### config.mk
export PLATFORM = ihp-sg13g2
export DESIGN_NAME = wb_stage_flat
export DESIGN_NICKNAME = d
export VERILOG_FILES = /design/src/rtl/wb_stage_if.sv /design/src/rtl/wb_stage.sv /design/src/flat_wrapper.sv
export SDC_FILE = /design/constraint.sdc
export NUM_CORES = 1
export LEC_CHECK = 0
export ABC_AREA = 1
export ABC_CLOCK_PERIOD_IN_PS = 2000
export BUFFER_PORTS_ARGS = -buffer_cell sg13g2_buf_2
export CAP_MARGIN = 0
export CORE_UTILIZATION = 47
export DETAILED_ROUTE_END_ITERATION = 10
export PLACE_DENSITY = 0.79
export SLEW_MARGIN = 10
export SYNTH_ARGS = -nofsm -noshare
export SYNTH_HDL_FRONTEND = slang
export SYNTH_SLANG_ARGS = --single-unit
### constraint.sdc
create_clock -name clk -period 2 [get_ports clk]
set_input_delay 0.1 -clock clk [delete_from_list [all_inputs] [get_ports clk]]
set_output_delay 0.1 -clock clk [all_outputs]
set_load 0.05 [all_outputs]
### src/rtl/wb_stage_if.sv
// Write-back stage bus: instruction fields from the memory stage in,
// registered register-file write port and retire count out.
interface wb_stage_if #(
  parameter int DATA_W  = 32,
  parameter int RADDR_W = 5,
  parameter int CNT_W   = 32
);
  localparam int AW = $clog2(DATA_W / 8);

  logic               valid_in;
  logic               stall;
  logic               flush;
  logic [DATA_W-1:0]  o;
  logic [DATA_W-1:0]  d;
  logic [RADDR_W-1:0] rt;
  logic [RADDR_W-1:0] rd;
  logic               rdst;
  logic               rwd;
  logic               rwe;
  logic               link;
  logic [1:0]         ld_size;
  logic               ld_unsigned;
  logic [AW-1:0]      addr_lo;

  logic               rf_we;
  logic [RADDR_W-1:0] rf_waddr;
  logic [DATA_W-1:0]  rf_wdata;
  logic               misalign;
  logic [CNT_W-1:0]   retired;

  modport master (
    output valid_in, stall, flush, o, d, rt, rd, rdst, rwd, rwe, link,
           ld_size, ld_unsigned, addr_lo,
    input  rf_we, rf_waddr, rf_wdata, misalign, retired
  );

  modport slave (
    input  valid_in, stall, flush, o, d, rt, rd, rdst, rwd, rwe, link,
           ld_size, ld_unsigned, addr_lo,
    output rf_we, rf_waddr, rf_wdata, misalign, retired
  );
endinterface

### src/rtl/wb_stage.sv
// Write-back stage: big-endian load alignment/extension, destination select,
// misaligned-load trap flag and a wrapping retired-instruction counter.
module wb_stage #(
  parameter int DATA_W   = 32,
  parameter int RADDR_W  = 5,
  parameter int LINK_REG = 31,
  parameter int CNT_W    = 32
) (
  input  logic       clk,
  input  logic       rst_n,
  wb_stage_if.slave  bus
);
  localparam logic [RADDR_W-1:0] LINK_A = RADDR_W'(LINK_REG);

  // Extract byte/half/word from the top of a 32-bit window and extend it.
  function automatic logic [DATA_W-1:0] f_extend(
    input logic [31:0] v,
    input logic [1:0]  sz,
    input logic        uns
  );
    logic [63:0] t;
    case (sz)
      2'b10:   t = {{56{~uns & v[31]}}, v[31:24]};
      2'b01:   t = {{48{~uns & v[31]}}, v[31:16]};
      default: t = {{32{~uns & v[31]}}, v};
    endcase
    return t[DATA_W-1:0];
  endfunction

  logic [DATA_W-1:0]  w_sh;
  logic [DATA_W-1:0]  w_ext;
  logic [DATA_W-1:0]  w_wdata;
  logic [RADDR_W-1:0] w_waddr;
  logic               w_mis_cond;
  logic               w_bad;
  logic               w_live;
  logic               w_accept;
  logic               w_we;
  logic               w_mis;

  // Shifting by the byte offset puts the addressed lane at the MSB end.
  assign w_sh  = bus.d << {bus.addr_lo, 3'b000};
  assign w_ext = f_extend(w_sh[DATA_W-1 -: 32], bus.ld_size, bus.ld_unsigned);

  always_comb begin
    w_mis_cond = 1'b0;
    case (bus.ld_size)
      2'b00:   w_mis_cond = (bus.addr_lo[1:0] != 2'b00);
      2'b01:   w_mis_cond = bus.addr_lo[0];
      2'b10:   w_mis_cond = 1'b0;
      default: w_mis_cond = 1'b1;
    endcase
  end

  assign w_waddr  = bus.link ? LINK_A : (bus.rdst ? bus.rd : bus.rt);
  assign w_wdata  = (bus.link | ~bus.rwd) ? bus.o : w_ext;
  // A link instruction writes o regardless of rwd, so it is never a load.
  assign w_bad    = bus.rwd & ~bus.link & w_mis_cond;
  assign w_live   = bus.valid_in & ~bus.flush;
  assign w_accept = w_live & ~bus.stall;
  assign w_we     = w_live & bus.rwe & ~w_bad & (w_waddr != '0);
  assign w_mis    = w_live & w_bad;

  logic               r_we_p1;
  logic [RADDR_W-1:0] r_waddr_p1;
  logic [DATA_W-1:0]  r_wdata_p1;
  logic               r_mis_p1;
  logic [CNT_W-1:0]   r_retired;

  // ---- p0 -> p1 register boundary ----
  always_ff @(posedge clk or negedge rst_n) begin
    if (!rst_n) begin
      r_we_p1    <= 1'b0;
      r_waddr_p1 <= '0;
      r_wdata_p1 <= '0;
      r_mis_p1   <= 1'b0;
      r_retired  <= '0;
    end else if (bus.stall) begin
      r_mis_p1   <= 1'b0;
    end else begin
      r_we_p1    <= w_we;
      r_waddr_p1 <= w_waddr;
      r_wdata_p1 <= w_wdata;
      r_mis_p1   <= w_mis;
      if (w_accept) r_retired <= r_retired + CNT_W'(1);
    end
  end

  assign bus.rf_we    = r_we_p1;
  assign bus.rf_waddr = r_waddr_p1;
  assign bus.rf_wdata = r_wdata_p1;
  assign bus.misalign = r_mis_p1;
  assign bus.retired  = r_retired;
endmodule

### src/flat_wrapper.sv
// flat-port wrapper written by rule: the top's interface ports become plain ports
module wb_stage_flat 
#(
  parameter int DATA_W   = 32,
  parameter int RADDR_W  = 5,
  parameter int LINK_REG = 31,
  parameter int CNT_W    = 32
)
  (clk, rst_n, bus_valid_in, bus_stall, bus_flush, bus_o, bus_d, bus_rt, bus_rd, bus_rdst, bus_rwd, bus_rwe, bus_link, bus_ld_size, bus_ld_unsigned, bus_addr_lo, bus_rf_we, bus_rf_waddr, bus_rf_wdata, bus_misalign, bus_retired);
  wb_stage_if #(.DATA_W(DATA_W), .RADDR_W(RADDR_W), .CNT_W(CNT_W)) bus_i ();
  input  logic clk;
  input  logic rst_n;
  input wire logic [$bits(bus_i.valid_in)-1:0] bus_valid_in;
  input wire logic [$bits(bus_i.stall)-1:0] bus_stall;
  input wire logic [$bits(bus_i.flush)-1:0] bus_flush;
  input wire logic [$bits(bus_i.o)-1:0] bus_o;
  input wire logic [$bits(bus_i.d)-1:0] bus_d;
  input wire logic [$bits(bus_i.rt)-1:0] bus_rt;
  input wire logic [$bits(bus_i.rd)-1:0] bus_rd;
  input wire logic [$bits(bus_i.rdst)-1:0] bus_rdst;
  input wire logic [$bits(bus_i.rwd)-1:0] bus_rwd;
  input wire logic [$bits(bus_i.rwe)-1:0] bus_rwe;
  input wire logic [$bits(bus_i.link)-1:0] bus_link;
  input wire logic [$bits(bus_i.ld_size)-1:0] bus_ld_size;
  input wire logic [$bits(bus_i.ld_unsigned)-1:0] bus_ld_unsigned;
  input wire logic [$bits(bus_i.addr_lo)-1:0] bus_addr_lo;
  output wire logic [$bits(bus_i.rf_we)-1:0] bus_rf_we;
  output wire logic [$bits(bus_i.rf_waddr)-1:0] bus_rf_waddr;
  output wire logic [$bits(bus_i.rf_wdata)-1:0] bus_rf_wdata;
  output wire logic [$bits(bus_i.misalign)-1:0] bus_misalign;
  output wire logic [$bits(bus_i.retired)-1:0] bus_retired;
  assign bus_i.valid_in = bus_valid_in;
  assign bus_i.stall = bus_stall;
  assign bus_i.flush = bus_flush;
  assign bus_i.o = bus_o;
  assign bus_i.d = bus_d;
  assign bus_i.rt = bus_rt;
  assign bus_i.rd = bus_rd;
  assign bus_i.rdst = bus_rdst;
  assign bus_i.rwd = bus_rwd;
  assign bus_i.rwe = bus_rwe;
  assign bus_i.link = bus_link;
  assign bus_i.ld_size = bus_ld_size;
  assign bus_i.ld_unsigned = bus_ld_unsigned;
  assign bus_i.addr_lo = bus_addr_lo;
  assign bus_rf_we = bus_i.rf_we;
  assign bus_rf_waddr = bus_i.rf_waddr;
  assign bus_rf_wdata = bus_i.rf_wdata;
  assign bus_misalign = bus_i.misalign;
  assign bus_retired = bus_i.retired;
  wb_stage #(.DATA_W(DATA_W), .RADDR_W(RADDR_W), .LINK_REG(LINK_REG), .CNT_W(CNT_W)) u_core (.clk(clk), .rst_n(rst_n), .bus(bus_i));
endmodule
* After elaboration in Yosys (flattened, before gate mapping)
Index checks and enable logic that the tools add are counted.
Cells by class: div/mod/pow operators 0, bitwise logic cells 16, $lt $le $gt $ge 0, reductions and logical operators 4, $mul 0, multiplexer cells 6, add/sub/neg operators 1, shift operators 1, eq/ne operators 2
Operators by type and width (count):
- $pmux W32 S2 | 1
- $add A32 B1 Y32 const B | 1
- $mux W32 | 1
- $shl A32 B5 Y32 | 1
- $mux W5 | 2
- $and A1 B1 Y1 | 9
- $not A1 Y1 | 6
- $reduce_bool A5 Y1 | 1
- $pmux W1 S3 | 1
- $eq A2 B1 Y1 const B | 1
- $eq A2 B2 Y1 const B | 1
- $logic_not A2 Y1 | 1
- $reduce_and A2 Y1 | 1
- $reduce_bool A2 Y1 | 1
- $mux W1 | 1
- $or A1 B1 Y1 | 1
Storage, ports and cells: bits in latches 0, memories 0, flip-flop bits (word level) 71, output and inout bits 71, bits in writable memories 0, logic and storage cells 35, input port bits 88, ROM bits 0

* Depth between registers and ports, before layout
depth in word-level cells 6, depth in mapped cells 13, depth with buffers taken out 12

* Worst setup path before layout
OpenSTA, ideal clock, no wires.
path type register to register, from register u_core.r_retired[0] (netlist: u_core.bus.retired[0]), to register u_core.r_retired[29] (netlist: u_core.bus.retired[29]), library setup time 0.121 ns, data required time 1.879 ns, stages on the path, launching flop included 12, setup slack -0.099 ns, arrival 1.978 ns, path buffers 0, period minus slack after synthesis 2.099 ns, cell sequence dfrbpq_1 > nand3_1 > nor3_2 > nand4_1 > nor3_2 > nand4_1 > nor3_2 > nand3_1 > nor3_2 > nand3_1 > nand2_1 > nand2_1
On the way: word-level cells in the longest chain between the ends 1
RTL lines:
- from (decl) | RTL line wb_stage.sv:68 | logic [CNT_W-1:0] r_retired;
- from (signal assigned) | RTL line wb_stage.sv:85 | if (w_accept) r_retired <= r_retired + CNT_W'(1);
- $add A32 B1 Y32 | RTL line wb_stage.sv:85
Every way passes these cells. A chain may end at the register's enable or synchronous reset.

* Worst setup path after layout
from input port bus_stall, to register u_core.r_retired[29] (netlist: u_core.bus.retired[29])
On the way: word-level cells in the longest chain between the ends 3
RTL lines:
- from (decl) | RTL line flat_wrapper.sv:14 | input wire logic [$bits(bus_i.stall)-1:0] bus_stall;
- $not A1 Y1 (no line) *
- $and A1 B1 Y1 | RTL line wb_stage.sv:60 | assign w_accept = w_live & ~bus.stall;
- $reduce_and A2 Y1 (no line) *
Every way passes the cells marked *; elsewhere a longest branch is shown, timed or not.

==> impl_metrics.ini <==
[outcome]
outcome = finished with violations
violations_in_the_final_reports = max-fanout violations

[global_route]
antenna_found_initial = 0
grt_peak_use_layer = Metal2
globalRouteOverflowTotal = 0
gr-usage-all-layers_pct = 9.72
grt_first_pass_wirelength_um = 28700
grt_use_metal3_pct = 15.3
number_of_global_route_vias_before_repair = 4383
maximum_number_of_pins_on_one_net_before_global_route_repair = 17
groute.layer.metal2.usage_pct = 24.3
global_route.usage.metal4_pct = 0.334

[drt]
vias_per_cell = 5.67
drtAntennaViolNets = 0
drt_drc_violations_left = 0
number_of_search_and_repair_iterations_in_the_first_detailed_routing_pass = 5
detailedRoute.firstIterationViolations = 284
vias = 4295
wl_per_cell_um = 24.3
drt_wl_total_um = 18400

[sta]
tightestPinTransition_ns = 0.392
timing.final.max_slew_violations = 0
final.hold.worst_slack_ns = 0.0186
fmaxAchievable_ghz = 0.518
period_needed_ns = 1.93
hold_viol = 0
final-setup-viol-count = 0
worst_clock_skew_ns = 0.00344
setup-tns-final_ns = 0
fin_crit_sh_pct = 96.4
pins_over_their_fanout_limit = 1
slew-limit-headroom_pct = 84.4

[synthesis]
yosys.area_share.simple_pct = 22.5
synth_comb_area_leader = simple AND/OR/NAND/NOR gates
synth.yosys.warnings = 1
share_of_synthesized_area_occupied_by_flip_flops_and_latches_pct = 47.0
synth_compound_gate_area_share_pct = 19.1
post_synth_inst_count = 523
mappedNetlistArea_mm2 = 0.00740
synth_cell_types = 21
post_synth_mux_area_share_pct = 0.490
synth.net_count = 611
postSynthAreaPerCell_um2 = 14.1
synth_xor_xnor_area_share_pct = 3.53
yosys_register_bits = 71

[floorplanning]
ioPinCount = 159
row_count = 32
die_width_um = 160
floorplan.initialDensity_pct = 49.0
fp.coreArea_mm2 = 0.0151
die_height_um = 160
dieArea_mm2 = 0.0258
n_tap_cell = 0

[setup_path]
setup.reg_to_reg.worst_slack_ns = 0.10
cp_common_cell = nor3_2
critPathKind = primary input to flop
worstSetupStartpointType = primary input
critical_path.cell_chain = dlygate4sd3_1, buf_2, inv_8, nand3_1, nor3_2, nand4_1, buf_2, nor3_2, nand4_1, nor3_2, nand3_1, nor3_2, nand3_1, nand2_1, nand2_1
critPathTopFamily = simple AND/OR/NAND/NOR gates
timing.critical_path.to_type = flop
crit-reg2reg-launch = u_core.bus.retired[0]$_DFFE_PN0P_
timing.critical_path.slowest_cell_delay_ns = 0.36
timing.critical_path.arrival_ns = 2.15
critical_path.slowest_cell = dlygate4sd3_1
r2r_end = u_core.bus.retired[29]$_DFFE_PN0P_
timing.critical_path.fanout_max = 6
worstPathRequired_ns = 2.22
critical_path.n_buffers_inverters = 4
r2r_cells = 12

[power_and_ir_drop]
peakVddDrop_uv = 6590
report.power.total_mw = 3.94
cellLeakagePower_nw = 398
cellPowerDensity_mw_per_mm2 = 406

[hold_path]
min_from = bus_rt[2]
holdPathEnd = u_core.bus.rf_waddr[2]$_DFFE_PN0N_
hold-path-cell-count = 3
min_delay_worst_type = primary input to flop

[placed_design]
placedInstanceArea_mm2 = 0.00902
hpwl_um = 15100
place.detailed.instances = 707
placement.io_buffers = 158
gp_routability_congestion = 0.593

[finish]
postLayoutCellArea_mm2 = 0.00970
antenna_cell_count = 0
drive_gt1_share_pct = 24.3
layout.cells.most_common_list = buf_2, o21ai_1, inv_1
final_cells = 758
layout.nets = 833
area_delta_synth_final_pct = 31.1
layout_commonest_cell = buf_2

[clocking]
clock_path_buffers = 2
clock_sinks = 71
clock_buffers_created_by_tritoncts = 17
clk_root_buffer_cell = buf_4
cts_tree = done
worst_setup_hold_path_clk_slew_ns = 0.03
clk-insertion-delay-late_ns = 0.33
ctsHtreeMaxLevel = 4

[job]
maxCapViolCount = 0
==> cell families after synthesis <==
| family | Yosys count |
|---|---|
| buffers and inverters | 89 |
| AO/OA/AOI/OAI | 148 |
| AND/OR/NAND/NOR | 195 |
| multiplexers | 2 |
| XOR/XNOR | 18 |
| flip-flops | 71 |
==> flip-flops by register name (all words and copies together) (netlist names) <==
register	count
u_core.bus.misalign	1
u_core.bus.rf_waddr	5
u_core.bus.retired	32
u_core.bus.rf_we	1
u_core.bus.rf_wdata	32
==> synth_stat cells <==
master | instances | area [µm²]
a21o_1 | 12 | 152
a21oi_1 | 39 | 354
a221oi_1 | 3 | 43.5
a22oi_1 | 4 | 43.4
buf_1 | 24 | 174
buf_4 | 1 | 14.5
dfrbpq_1 | 71 | 3480
inv_1 | 63 | 343
inv_8 | 1 | 18.1
mux2_1 | 2 | 36.3
nand2_1 | 44 | 319
nand2b_1 | 37 | 336
nand3_1 | 36 | 327
nand4_1 | 7 | 76.2
nor2_1 | 37 | 269
nor2b_1 | 18 | 163
nor3_1 | 12 | 109
nor3_2 | 4 | 65.3
o21ai_1 | 90 | 816
xnor2_1 | 10 | 145
xor2_1 | 8 | 116
==> final cells by class <==
class	count	area (µm²)
Timing Repair Buffer	228	2000
Clock inverter	9	49.0
Inverter	64	361
Fill cell	790	5400
Sequential cell	71	3480
Clock buffer	23	435
Multi-Input combinational cell	363	3370
==> worst max path at each step <==
stage                                              end  slack, ns                              start  cells after the start
floorplan           u_core.bus.retired[29]$_DFFE_PN0P_      -0.01  u_core.bus.retired[0]$_DFFE_PN0P_                     11
global placement    u_core.bus.retired[29]$_DFFE_PN0P_       0.16                          bus_stall                     13
detailed placement  u_core.bus.retired[27]$_DFFE_PN0P_       0.07                          bus_stall                     12
CTS                 u_core.bus.retired[27]$_DFFE_PN0P_       0.04                          bus_stall                     13
global route        u_core.bus.retired[29]$_DFFE_PN0P_      -0.05                          bus_stall                     15
finish              u_core.bus.retired[29]$_DFFE_PN0P_       0.07                          bus_stall                     15
==> per-layer routing <==
metal   vias to the layer above  wire length (µm)
Metal5                        -                 2
Metal4                        4               794
Metal3                      147              8230
Metal2                     1899              9420
Metal1                     2245                 -
==> where the power goes <==
group          internal (mW)  switching (mW)
Sequential              2.08          0.0656
Combinational          0.240           0.492
Clock                  0.649           0.409
Total                   2.97           0.966
==> per-stage QoR <==
step / util (%) / worst slack, ns
after detailed placement: 59.7 / 0.0750
after global routing: 64.2 / -0.0517
after CTS: 63.4 / 0.0416
after floorplan: - / -0.0101
final: 64.2 / 0.0712
after global placement: 59.7 / 0.159
==> worst min-delay path: cells and delay by family <==
kind                   cells  cell delay [ns]
AOI/OAI and AO/OA          2             0.14
buffers and inverters      1             0.05
==> what timing repair did <==
action | CTS | global route
setup buffers | 0 | 13
endpoints found under the hold margin | 8 | 2
setup endpoints to repair | 0 | 4
gates resized for setup | 0 | 0
hold buffers | 4 | 2
No activity file was read; power rests on OpenSTA's default activity.
